$ cat src/rtl/alu_sequencer.sv
// Fetch/decode/execute sequencer that feeds an external 8-bit ALU from a synchronous program ROM.
// Holds PC, opcode, accumulator and carry/zero flags, and drives a valid/ready output port.
module alu_sequencer #(
   parameter int                ADDR_W   = 8,
   parameter logic [ADDR_W-1:0] RESET_PC = '0
) (
   input  logic              clk,
   input  logic              rst,
   output logic [ADDR_W-1:0] pm_addr,
   input  logic [7:0]        pm_data,
   output logic [7:0]        alu_a,
   output logic [7:0]        alu_b,
   output logic [2:0]        alu_sel,
   input  logic [7:0]        alu_result,
   input  logic              alu_carry,
   output logic [7:0]        out_data,
   output logic              out_valid,
   input  logic              out_ready,
   output logic [7:0]        acc,
   output logic              carry_flag,
   output logic              zero_flag,
   output logic              halted
);

   typedef enum logic [2:0] {FETCH, DECODE, OPND, OUT, HALT} state_t;

   state_t            state, state_next;
   logic [ADDR_W-1:0] pc, pc_next, pc_inc, target;
   // Only the opcode nibble of the first byte is kept; the low nibble never affects behaviour.
   logic [3:0]        ir_op, ir_op_next;
   logic [7:0]        acc_next;
   logic              cf_next, zf_next;

   assign pc_inc    = pc + {{(ADDR_W-1){1'b0}}, 1'b1};
   assign target    = ADDR_W'(pm_data);
   assign pm_addr   = pc;
   assign alu_a     = acc;
   assign alu_b     = pm_data;
   assign alu_sel   = ir_op[2:0];
   assign out_data  = acc;
   assign out_valid = (state == OUT);
   assign halted    = (state == HALT);

   always_ff @(posedge clk or posedge rst) begin
      if (rst) begin
         state      <= FETCH;
         pc         <= RESET_PC;
         ir_op      <= 4'h0;
         acc        <= 8'h00;
         carry_flag <= 1'b0;
         zero_flag  <= 1'b0;
      end else begin
         state      <= state_next;
         pc         <= pc_next;
         ir_op      <= ir_op_next;
         acc        <= acc_next;
         carry_flag <= cf_next;
         zero_flag  <= zf_next;
      end
   end

   // In DECODE the opcode is taken straight from pm_data because ir is only loaded at the end of that cycle.
   always_comb begin
      state_next = state;
      pc_next    = pc;
      ir_op_next = ir_op;
      acc_next   = acc;
      cf_next    = carry_flag;
      zf_next    = zero_flag;
      case (state)
         FETCH: begin
            pc_next    = pc_inc;
            state_next = DECODE;
         end
         DECODE: begin
            ir_op_next = pm_data[7:4];
            case (pm_data[7:4])
               4'h8:             state_next = OUT;
               4'hC, 4'hD, 4'hE: state_next = FETCH;
               4'hF:             state_next = HALT;
               default: begin
                  pc_next    = pc_inc;
                  state_next = OPND;
               end
            endcase
         end
         OPND: begin
            state_next = FETCH;
            if (!ir_op[3]) begin
               acc_next = alu_result;
               cf_next  = alu_carry;
               zf_next  = (alu_result == 8'h00);
            end else begin
               case (ir_op[1:0])
                  2'b01:   pc_next = target;
                  2'b10:   if (carry_flag) pc_next = target;
                  2'b11:   if (zero_flag) pc_next = target;
                  default: pc_next = pc;
               endcase
            end
         end
         OUT: begin
            if (out_ready) state_next = FETCH;
         end
         HALT: begin
            state_next = HALT;
         end
         default: begin
            state_next = FETCH;
         end
      endcase
   end

endmodule

$ cat config.mk
export PLATFORM = ihp-sg13g2
export DESIGN_NAME = alu_sequencer
export DESIGN_NICKNAME = d
export VERILOG_FILES = /design/src/rtl/alu_sequencer.sv
export SDC_FILE = /design/constraint.sdc
export NUM_CORES = 1
export LEC_CHECK = 0
export ABC_AREA = 1
export ABC_CLOCK_PERIOD_IN_PS = 1200
export BUFFER_PORTS_ARGS = -buffer_cell sg13g2_buf_2
export CAP_MARGIN = 20
export CORE_MARGIN = 30
export CORE_UTILIZATION = 30
export DETAILED_ROUTE_END_ITERATION = 16
export RECOVER_POWER = 50
export SYNTH_ARGS = -nofsm -noshare
export SYNTH_HDL_FRONTEND = slang
export SYNTH_SLANG_ARGS = --single-unit
$ cat constraint.sdc
create_clock -name clk -period 1.2 [get_ports clk]
set_input_delay 0.06 -clock clk [delete_from_list [all_inputs] [get_ports clk]]
set_output_delay 0.06 -clock clk [all_outputs]
set_load 0.01 [all_outputs]
### Yosys cells after proc, flatten, opt, wreduce, memory -nomap -nowiden

Cells that the tools add are included.
W data, S select, Z words.

* reduce and logical (&&, ||, !) cells: 7
* $add $sub $neg: 1
* mux-type cells: 9
* eq/ne operators: 18
* bitwise logic cells: 1

Operators by type and width (count)
* $pmux W8 S3: 2
* $mux W8: 4
* $eq A4 B4 Y1 const B: 5
* $pmux W3 S4: 1
* $pmux W3 S3: 1
* $add A8 B1 Y8 const B: 1
* $logic_not A8 Y1: 1
* $eq A3 B2 Y1 const B: 2
* $ne A3 B3 Y1 const B: 2
* $reduce_and A6 Y1: 1
* $reduce_or A5 Y1: 1
* $eq A2 B2 Y1 const B: 2
* $ne A2 B2 Y1 const B: 2
* $ne A4 B2 Y1 const B: 1
* $eq A3 B1 Y1 const B: 1
* $eq A3 B3 Y1 const B: 1
* $logic_not A3 Y1: 1
* $mux W3: 1
* $reduce_bool A3 Y1: 1
* $reduce_or A3 Y1: 1
* $eq A2 B1 Y1 const B: 1
* $ne A2 B1 Y1 const B: 1
* $reduce_and A2 Y1: 1
* $not A1 Y1: 1

* bits in registers: 25
* logic and storage cells: 42
* input port bits: 20
* output and inout port bits: 47

### Longest topological paths before layout

Gate-level depths: netlist (run 1).

* word-level depth: 4
* mapped depth: 9
* depth with buffers taken out: 9

### Least setup slack after synthesis (run 1)

No wires, ideal clock.

* path kind: register to register
* from: register state[0]
* to: register pc[7] (netlist: pm_addr[7])
* cell stages (with the launch flop): 10
* path buffers: 0
* slack: 0.300 ns
* arrival time: 0.780 ns
* path through: dfrbpq_1 nor2_2 nand2_2 inv_2 nand2_2 nand2_2 nor2_2 nand2_1 nand2_1 nand2_1

* longest elaborated chain between the ends: 3

Ends and longest elaborated chain
* start, declared: RTL line 27 `state_t state, state_next;`
* start signal, assigned: RTL line 53 `state <= state_next;`
* $eq A3 B2 Y1, or another cell as far along: RTL line 70 `case (state)`
* $ne A4 B2 Y1 (no source line), or another cell as far along
* $reduce_and A6 Y1 (no source line)
* end signal, assigned: RTL line 54 `pc <= pc_next;`
* end, declared: RTL line 28 `logic [ADDR_W-1:0] pc, pc_next, pc_inc, target;`

Several ways; a longest one is shown, not always the timed one.
A chain may end at the register's enable or synchronous reset.

### Worst setup path after layout (run 1)

* from: register state[0]
* to: register zero_flag

* longest elaborated chain between the ends: 2

Ends and longest elaborated chain
* $eq A3 B2 Y1: RTL line 70
* $reduce_and A2 Y1 (no source line)
* end signal, assigned: RTL line 58 `zero_flag <= zf_next;`
* end, declared: RTL line 21 `output logic zero_flag,`

Every way passes these cells.

==> results.sh, run 1 <==
export IMPL_multi_input_area_um2=978
export IMPL_grt_start_max_net_pins=9
export IMPL_cts_setup_buffers=0
export IMPL_yosysUniqueCellTypes=24
export IMPL_initial_utilization=0.306
export IMPL_dr_wl_metal4_um=41
export IMPL_period_share=0.900
export IMPL_cts_sinks=25
export IMPL_final_nets=245
export IMPL_antenna_diode_count=0
export IMPL_vias_per_cell=5.23
export IMPL_seqPwrFrac=0.505
export IMPL_hp_class="in2reg"
export IMPL_grt_antenna_before_repair=0
export IMPL_tightestPinTransition_ns=0.226
export IMPL_status="completed"
export IMPL_power_switching_uw=1250
export IMPL_synthFlopType="dfrbpq_1"
export IMPL_ant_nets=0
export IMPL_ys_ff_latch=25
export IMPL_design_area_um2=3030
export IMPL_ir_worst_vdd_v=0.00690
export IMPL_cts_resized=0
export IMPL_grt_overflow_total=0
export IMPL_hpwl_um=5290
export IMPL_r2r_setup_slack_ns=0.12
export IMPL_r2r_end="zero_flag"
export IMPL_power_density_nw_per_um2=1250
export IMPL_combPwrFrac=0.402
export IMPL_finalSetupViolCount=0
export IMPL_cts_buffers=5
export IMPL_io_pins=67
export IMPL_cp_required_ns=1.27
export IMPL_slew_headroom=0.910
export IMPL_clock_skew_ns=0.00716
export IMPL_drt_iter0_drc=31
export IMPL_area_delta_synth_final_pct=19.6
export IMPL_drv_cap=0
export IMPL_synthesis_instances=172
export IMPL_drv_fanout=0
export IMPL_vias=1181
export IMPL_synthTopCellsByArea="dfrbpq_1 48%, buf_1 8.0%, nand2_1 8.0%, mux2_1 7.2%, o21ai_1 5.0%"
export IMPL_tap_cell_count=0
export IMPL_drive_gt1_frac=0.279
export IMPL_critical_path_arrival_ns=1.15
export IMPL_fin_ws_ns=0.120
export IMPL_wl_metal3_um=3120
export IMPL_metal2_length_um=3070
export IMPL_hold_viol=0
export IMPL_fin_setup_tns_ns=0
export IMPL_place_congestion=0.557
export IMPL_design_die_area_um2=23100
export IMPL_cts_hold_buf=0
export IMPL_grtUsageTotal=0.0363
export IMPL_wl_per_cell_um=27.6
export IMPL_startpoint_type="register"
export IMPL_grt_pass1_wl_um=9090
export IMPL_synth_top_area_cell="dfrbpq_1"
export IMPL_coreArea_um2=8270
export IMPL_place_area_um2=2980
export IMPL_syn_avg_cell_area_um2=14.7
export IMPL_syn_nets=192
export IMPL_syn_area_um2=2530
export IMPL_period_needed_ns=1.08
export IMPL_ys_warn_count=1
export IMPL_cp_startpoint="state[0]"
export IMPL_die_w_um=152
export IMPL_p_clk_frac=0.093
export IMPL_ff_latch_area_um2=1220
export IMPL_grt_pass1_vias=1241
export IMPL_reg2reg_depth=8
export IMPL_clk_path_buf_depth=2
export IMPL_root_buffer="buf_4"
export IMPL_max_freq_ghz=0.926
export IMPL_insertion_delay_ns=0.20
export IMPL_worstHoldStart="alu_carry"
export IMPL_clk_pin_slew_ns=0.05
export IMPL_timing_rr_start="state[0]"
export IMPL_rows=24
export IMPL_die_y_um=152
export IMPL_end_kind="register"
export IMPL_tritoncts="built"
export IMPL_cp_max_fo=6
export IMPL_internal_power_uw=2540
export IMPL_path_class="reg2reg"
export IMPL_whs_ns=0.0553
export IMPL_seq_area_frac_synth=0.484
export IMPL_routed_wl_um=6230
export IMPL_h_tree_depth=2
export IMPL_place_ws_ns=0.117
export IMPL_rsz0062_at_grt="false"
export IMPL_p_sw_frac=0.331
export IMPL_drc_errors=0
export IMPL_portBuffers=66
export IMPL_p_leak_uw=0.340
export IMPL_synth_common_cells="28 x buf_1, 28 x nand2_1, 25 x dfrbpq_1"
export IMPL_fill_cells=554
export IMPL_drt_pass1_iter_count=4
export IMPL_crit_path_end="zero_flag"
export IMPL_drv_slew=0
export IMPL_yosysTopAreaCellShare=0.484
-- layout by cell type, fill, tap and decap left out, types with 6 or more instances in the layout --
cell type  synthesis  layout
nand3_1            8       8
o21ai_1           14      14
nand2_1           28      28
buf_1             28      31
nor2_1             7       7
inv_1             16      19
dfrbpq_1          25      25
nor3_1             6       6
mux2_1            10      10
buf_2              0      44
-- per-stage QoR --
| stage | util | cells | power (uW) |
|---|---|---|---|
| final | 0.366 | 226 | 3790 |
| after detailed placement | 0.360 | 218 | 3560 |
| after global routing | 0.366 | 226 | 4070 |
| after CTS | 0.371 | 226 | 3930 |
| after global placement | 0.360 | 218 | 3540 |
| after floorplan | - | 172 | 2910 |
-- power by group through the flow --
| stage | logic (uW) | registers, uW | clock network [uW] |
|---|---|---|---|
| CTS | 1630 | 1930 | 363 |
| global route | 1720 | 1960 | 392 |
| finish | 1520 | 1920 | 351 |
| global placement | 1620 | 1930 | 0 |
| floorplan | 958 | 1950 | 0 |
| detailed placement | 1620 | 1940 | 0 |
-- final cells by class --
type / instances / area share
Sequential cell: 25 / 0.404
Multi-Input combinational cell: 99 / 0.323
Timing Repair Buffer: 75 / 0.206
Clock buffer: 5 / 0.0240
Clock inverter: 3 / 0.00539
Inverter: 19 / 0.0371
-- worst min-delay path by stage --
stage	endpoint	slack, ns	depth (start not counted)
6_report	carry_flag	0.06	2
5_1_grt	carry_flag	0.04	2
4_1_cts	carry_flag	0.05	2
3_5_place_dp	carry_flag	0.25	2
3_3_place_gp	acc[3]	0.26	3
2_1_floorplan	ir_op[0]	0.16	2
-- flip-flops by register name, indices dropped and copies added (netlist names) --
name        cells
acc             8
carry_flag      1
ir_op           4
pm_addr         8
state           3
zero_flag       1
-- kinds of logic (layout without fill, tap and decap cells) --
| logic type | after synthesis | count (layout) | synth area share |
|---|---|---|---|
| simple gates | 68 | 68 | 0.231 |
| buf+inv | 48 | 102 | 0.130 |
| flops | 25 | 25 | 0.484 |
| compound gates | 18 | 18 | 0.0666 |
| mux | 10 | 10 | 0.0716 |
| xor+xnor | 3 | 3 | 0.0172 |
-- worst max-delay path, cell delays in order (launching register included) --
cell and delay [ns]:
dfrbpq_1 0.22, nor2_2 0.07, nand2_2 0.10, nor2_2 0.10, buf_1 0.18, inv_1 0.07, nor2_1 0.08, nand3_1 0.08
o21ai_1 0.05
-- per-layer routing --
metal,GRT usage,vias up,part of all wire
Metal5,0,-,0
Metal4,0,0,0.0066
Metal3,0.0657,6,0.50
Metal2,0.0810,522,0.49
Metal1,-,653,-
No activity file was read; power rests on OpenSTA's default activity.
==> inputs of run 2 (changes only) <==
--- a/config.mk
+++ b/config.mk
@@ -10,7 +10,7 @@
 export BUFFER_PORTS_ARGS = -buffer_cell sg13g2_buf_2
 export CAP_MARGIN = 20
 export CORE_MARGIN = 30
-export CORE_UTILIZATION = 30
+export CORE_UTILIZATION = 35
 export DETAILED_ROUTE_END_ITERATION = 16
 export RECOVER_POWER = 50
 export SYNTH_ARGS = -nofsm -noshare
==> run 2 against run 1 <==
Final cell count unchanged. First-iteration DRC count is 6.5% higher. Sequential share of layout area shrank 0.097 points. Critical endpoint is now pm_addr[1]. Clock skew increased by 0.0014 ns. Highest routed layer unchanged.
==> results.sh, run 2 (same netlist as run 1, synthesis figures left out) <==
export IMPL_fin_util=0.432
export IMPL_tap_cell_count=0
export IMPL_period_share=0.934
export IMPL_grtUsageTotal=0.0391
export IMPL_die_y_um=145
export IMPL_tritoncts="built"
export IMPL_cp_required_ns=1.27
export IMPL_place_congestion=0.592
export IMPL_combPwrFrac=0.405
export IMPL_internal_power_uw=2540
export IMPL_mostFrequentLayoutCells="44 x buf_2, 30 x buf_1, 28 x nand2_1"
export IMPL_cpMaxStageDelayCell="dfrbpq_1"
export IMPL_area_delta_synth_final_pct=19.8
export IMPL_seqPwrFrac=0.503
export IMPL_die_w_um=145
export IMPL_wl_per_cell_um=27.5
export IMPL_vias=1181
export IMPL_fill_cells=456
export IMPL_power_switching_uw=1260
export IMPL_max_freq_ghz=0.892
export IMPL_place_area_um2=2980
export IMPL_design_die_area_um2=21000
export IMPL_power_density_nw_per_um2=1260
export IMPL_critPathMaxStageDelay_ns=0.22
export IMPL_clk_pin_slew_ns=0.05
export IMPL_cts_buffers=5
export IMPL_drv_cap=0
export IMPL_ant_nets=0
export IMPL_final_common_cell="buf_2"
export IMPL_cp_max_fo=8
export IMPL_io_pins=67
export IMPL_grt_antenna_before_repair=0
export IMPL_cp_num_buf_inv=3
export IMPL_cts_sinks=25
export IMPL_p_sw_frac=0.332
export IMPL_slew_headroom=0.914
export IMPL_cpMostUsedCell="nor2_2"
export IMPL_antenna_diode_count=0
export IMPL_path_class="reg2reg"
export IMPL_hp_class="in2reg"
export IMPL_insertion_delay_ns=0.20
export IMPL_hold_viol=0
export IMPL_ir_worst_vdd_v=0.0103
export IMPL_drive_gt1_frac=0.283
export IMPL_hpwl_um=5320
export IMPL_coreArea_um2=7030
export IMPL_h_tree_depth=2
export IMPL_dr_wl_metal4_um=19
export IMPL_drv_slew=0
export IMPL_cp_top_family="simple AND/OR/NAND/NOR gates"
export IMPL_cts_resized=0
export IMPL_p_clk_frac=0.093
export IMPL_grt_overflow_total=0
export IMPL_critical_path_arrival_ns=1.19
export IMPL_drt_iter0_drc=33
export IMPL_drt_pass1_iter_count=4
export IMPL_fin_setup_tns_ns=0
export IMPL_grt_pass1_vias=1240
export IMPL_startpoint_type="register"
export IMPL_metal2_length_um=3020
export IMPL_portBuffers=66
export IMPL_period_needed_ns=1.12
export IMPL_wl_metal3_um=3170
export IMPL_final_nets=245
export IMPL_grt_pass1_wl_um=8820
export IMPL_clock_skew_ns=0.00855
export IMPL_rows=22
export IMPL_end_kind="register"
export IMPL_status="completed"
export IMPL_tightestPinTransition_ns=0.217
export IMPL_grt_start_max_net_pins=9
export IMPL_finalSetupViolCount=0
export IMPL_initial_utilization=0.361
export IMPL_p_leak_uw=0.261
export IMPL_root_buffer="buf_4"
export IMPL_drc_errors=0
export IMPL_design_area_um2=3040
export IMPL_drv_fanout=0
export IMPL_clk_path_buf_depth=2
export IMPL_worstPathCellList="nor2_2 > nand2_2 > nor2_2 > buf_1 > nor2_2 > nand2_2 > nor2_2 > buf_2 > inv_4 > nand2_1 > o21ai_1"
export IMPL_routed_wl_um=6210
export IMPL_vias_per_cell=5.23
==> run 2: timing repair <==
item | in CTS | in global routing
hold buffers | 0 | 0
setup endpoints to repair | 0 | 1
setup buffers | 0 | 1
==> run 2: layout make-up <==
class | count | area (um^2) | area share
sequential | 25 | 1220 | 0.403
multi-input combinational | 99 | 978 | 0.322
timing repair buffer | 75 | 631 | 0.208
inverter | 19 | 112 | 0.0371
clock buffer | 5 | 72.6 | 0.0239
clock inverter | 3 | 16.3 | 0.00538
==> run 2: final timing paths <==
kind                            cells past startpoint  slack [ns]     startpoint         end
worst min-delay path                                2        0.06  alu_result[1]      acc[1]
worst max register to register                     11        0.08       state[2]  pm_addr[1]
worst max-delay path                               11        0.08       state[2]  pm_addr[1]
max in group asynchronous                           3        0.72            rst      acc[7]
min in group asynchronous                           2        0.21            rst  pm_addr[6]
worst min register to register                      2        0.31       ir_op[2]    ir_op[2]
==> run 2: per-layer routing <==
| layer | track usage | share of wire | up-vias |
|---|---|---|---|
| Metal1 | - | - | 654 |
| Metal2 | 0.0838 | 0.49 | 521 |
| Metal3 | 0.0734 | 0.51 | 6 |
| Metal4 | 0 | 0.0031 | 0 |
| Metal5 | 0 | 0 | - |
==> run 2: per-stage QoR <==
stage          cells  hold WS [ns]  power (uW)  setup WS [ns]
6_report         226        0.0637        3810         0.0788
5_1_grt          226        0.0534        4080       -0.00159
4_1_cts          225        0.0552        3930          0.109
3_5_place_dp     217         0.258        3570          0.142
3_3_place_gp     217         0.252        3550          0.189
2_1_floorplan    172         0.159        2910          0.300
==> run 2: power by group through the flow <==
| stage | clock network (uW) | logic, uW | registers (uW) |
|---|---|---|---|
| floorplan | 0 | 958 | 1950 |
| global placement | 0 | 1620 | 1940 |
| detailed placement | 0 | 1630 | 1950 |
| CTS | 364 | 1630 | 1930 |
| global route | 382 | 1730 | 1960 |
| finish | 353 | 1540 | 1920 |
==> run 2: worst reg2reg max path: cells and delay by family, from the launching register on <==
kind | cells | stage delay, ns
simple gates | 7 | 0.46
flops | 1 | 0.22
buf+inv | 3 | 0.28
compound gates | 1 | 0.04
==> inputs of run 3 (changes only) <==
--- a/config.mk
+++ b/config.mk
@@ -12,6 +12,7 @@
 export CORE_MARGIN = 30
 export CORE_UTILIZATION = 35
 export DETAILED_ROUTE_END_ITERATION = 16
+export PLACE_DENSITY = 0.58
 export RECOVER_POWER = 50
 export SYNTH_ARGS = -nofsm -noshare
 export SYNTH_HDL_FRONTEND = slang
==> run 3 against run 2 <==
Sequential share of layout area rose by 0.12 points. Maximum frequency grew 1.6%. Non-clock buffer count unchanged. Power shrank 1.3%. Flip-flop and latch count unchanged. Global-route usage down 0.14 points. Register-to-register slack better by 0.02 ns. Critical endpoint is now acc[1]. Highest routed layer unchanged.
==> results.sh, run 3 (same netlist as run 1, synthesis figures left out) <==
export IMPL_grt_antenna_before_repair=0
export IMPL_cts_sinks=25
export IMPL_routed_wl_um=5900
export IMPL_fin_setup_tns_ns=0
export IMPL_tritoncts="built"
export IMPL_final_cells=226
export IMPL_coreArea_um2=7030
export IMPL_hold_viol=0
export IMPL_wl_metal3_um=3230
export IMPL_timing_rr_start="state[2]"
export IMPL_ant_nets=0
export IMPL_drv_slew=0
export IMPL_tap_cell_count=0
export IMPL_worstPathCellList="nor2_2 > nand2_2 > nor2_2 > buf_1 > buf_1 > mux2_1"
export IMPL_cts_setup_buffers=0
export IMPL_drt_pass1_iter_count=4
export IMPL_drt_iter0_drc=27
export IMPL_finalSetupViolCount=0
export IMPL_grt_pass1_vias=1239
export IMPL_cp_max_fo=7
export IMPL_cts_resized=0
export IMPL_r2r_setup_slack_ns=0.1
export IMPL_whs_endpoint="acc[3]"
export IMPL_hp_class="in2reg"
export IMPL_power_density_nw_per_um2=1240
export IMPL_grt_overflow_total=0
export IMPL_portBuffers=66
export IMPL_drc_errors=0
export IMPL_h_tree_depth=2
export IMPL_period_share=0.920
export IMPL_place_congestion=0.564
export IMPL_cp_startpoint="state[2]"
export IMPL_tightestPinTransition_ns=0.213
export IMPL_grt_start_max_net_pins=9
export IMPL_ir_worst_vdd_v=0.00972
export IMPL_metal2_length_um=2640
export IMPL_initial_utilization=0.361
export IMPL_final_common_cell="buf_2"
export IMPL_design_die_area_um2=21000
export IMPL_status="completed"
export IMPL_reg2reg_depth=6
export IMPL_rsz0062_at_grt="false"
export IMPL_grt_pass1_wl_um=8740
export IMPL_die_w_um=145
export IMPL_end_kind="register"
export IMPL_io_pins=67
export IMPL_place_inst=218
export IMPL_mostFrequentLayoutCells="43 x buf_2, 32 x buf_1, 28 x nand2_1"
export IMPL_vias=1152
export IMPL_cp_num_buf_inv=2
export IMPL_startpoint_type="register"
export IMPL_dr_wl_metal4_um=39
export IMPL_critPathMaxStageDelay_ns=0.22
export IMPL_clk_path_buf_depth=2
export IMPL_clock_skew_ns=0.00664
export IMPL_cp_top_family="buffers and inverters"
export IMPL_slew_headroom=0.915
export IMPL_rows=22
export IMPL_drv_cap=0
export IMPL_critical_path_arrival_ns=1.18
export IMPL_cp_required_ns=1.28
export IMPL_antenna_diode_count=0
export IMPL_max_freq_ghz=0.906
export IMPL_die_y_um=145
export IMPL_cts_hold_buf=0
export IMPL_final_nets=245
export IMPL_cts_buffers=5
export IMPL_r2r_end="acc[1]"
export IMPL_area_delta_synth_final_pct=19.5
export IMPL_drive_gt1_frac=0.274
export IMPL_period_needed_ns=1.10
export IMPL_wl_per_cell_um=26.1
export IMPL_grtUsageTotal=0.0377
export IMPL_whs_ns=0.0608
export IMPL_place_area_um2=2980
export IMPL_path_class="reg2reg"
export IMPL_p_leak_uw=0.260
export IMPL_root_buffer="buf_4"
export IMPL_worst_path_stages=6
export IMPL_hpwl_um=5080
export IMPL_worstHoldStart="alu_result[3]"
export IMPL_design_area_um2=3030
export IMPL_insertion_delay_ns=0.19
export IMPL_vias_per_cell=5.10
export IMPL_holdPathStages=3
export IMPL_drv_fanout=0
export IMPL_cpMaxStageDelayCell="dfrbpq_1"
export IMPL_clk_pin_slew_ns=0.05
## run 3: cell types whose count changed in the layout (fill, tap and decap cells not counted)
cell | previous run | this run
buf_2 | 44 | 43
buf_4 | 6 | 5
buf_1 | 30 | 32
## run 3: worst register-to-register path, stage delays in order (launching register included)
cell,delay [ns]
dfrbpq_1,0.22
nor2_2,0.07
nand2_2,0.10
nor2_2,0.08
buf_1,0.18
buf_1,0.17
mux2_1,0.18
## run 3: routing by layer
metal	GRT usage	up-vias	part of all wire
Metal5	0	-	0
Metal4	0	0	0.0066
Metal2	0.0771	489	0.45
Metal1	-	656	-
Metal3	0.0737	7	0.55
## run 3: through the flow
step | power, uW | worst slack [ns] | utilization
after floorplan | 2910 | 0.300 | -
after global placement | 3540 | 0.118 | 0.424
after detailed placement | 3540 | 0.0859 | 0.424
after CTS | 3890 | 0.0814 | 0.437
after global routing | 4050 | 0.00539 | 0.431
final | 3760 | 0.0960 | 0.431
## run 3: where the power goes
part	internal [uW]	switching, uW
registers	1700	214
clock network	162	181
logic	675	833
total	2530	1230
## run 3: area by class of cell
type / count / area [um^2]
sequential: 25 / 1220
fill: 463 / 4000
clock buffer: 5 / 72.6
timing repair buffer: 75 / 622
clock inverter: 3 / 16.3
multi-input combinational: 99 / 978
inverter: 19 / 112
## run 3: how the worst max path moves through the flow
stage / end / slack (ns)
global route: acc[4] / 0.005
CTS: acc[1] / 0.08
floorplan: pm_addr[7] / 0.30
finish: acc[1] / 0.1
detailed placement: carry_flag / 0.09
global placement: acc[4] / 0.12
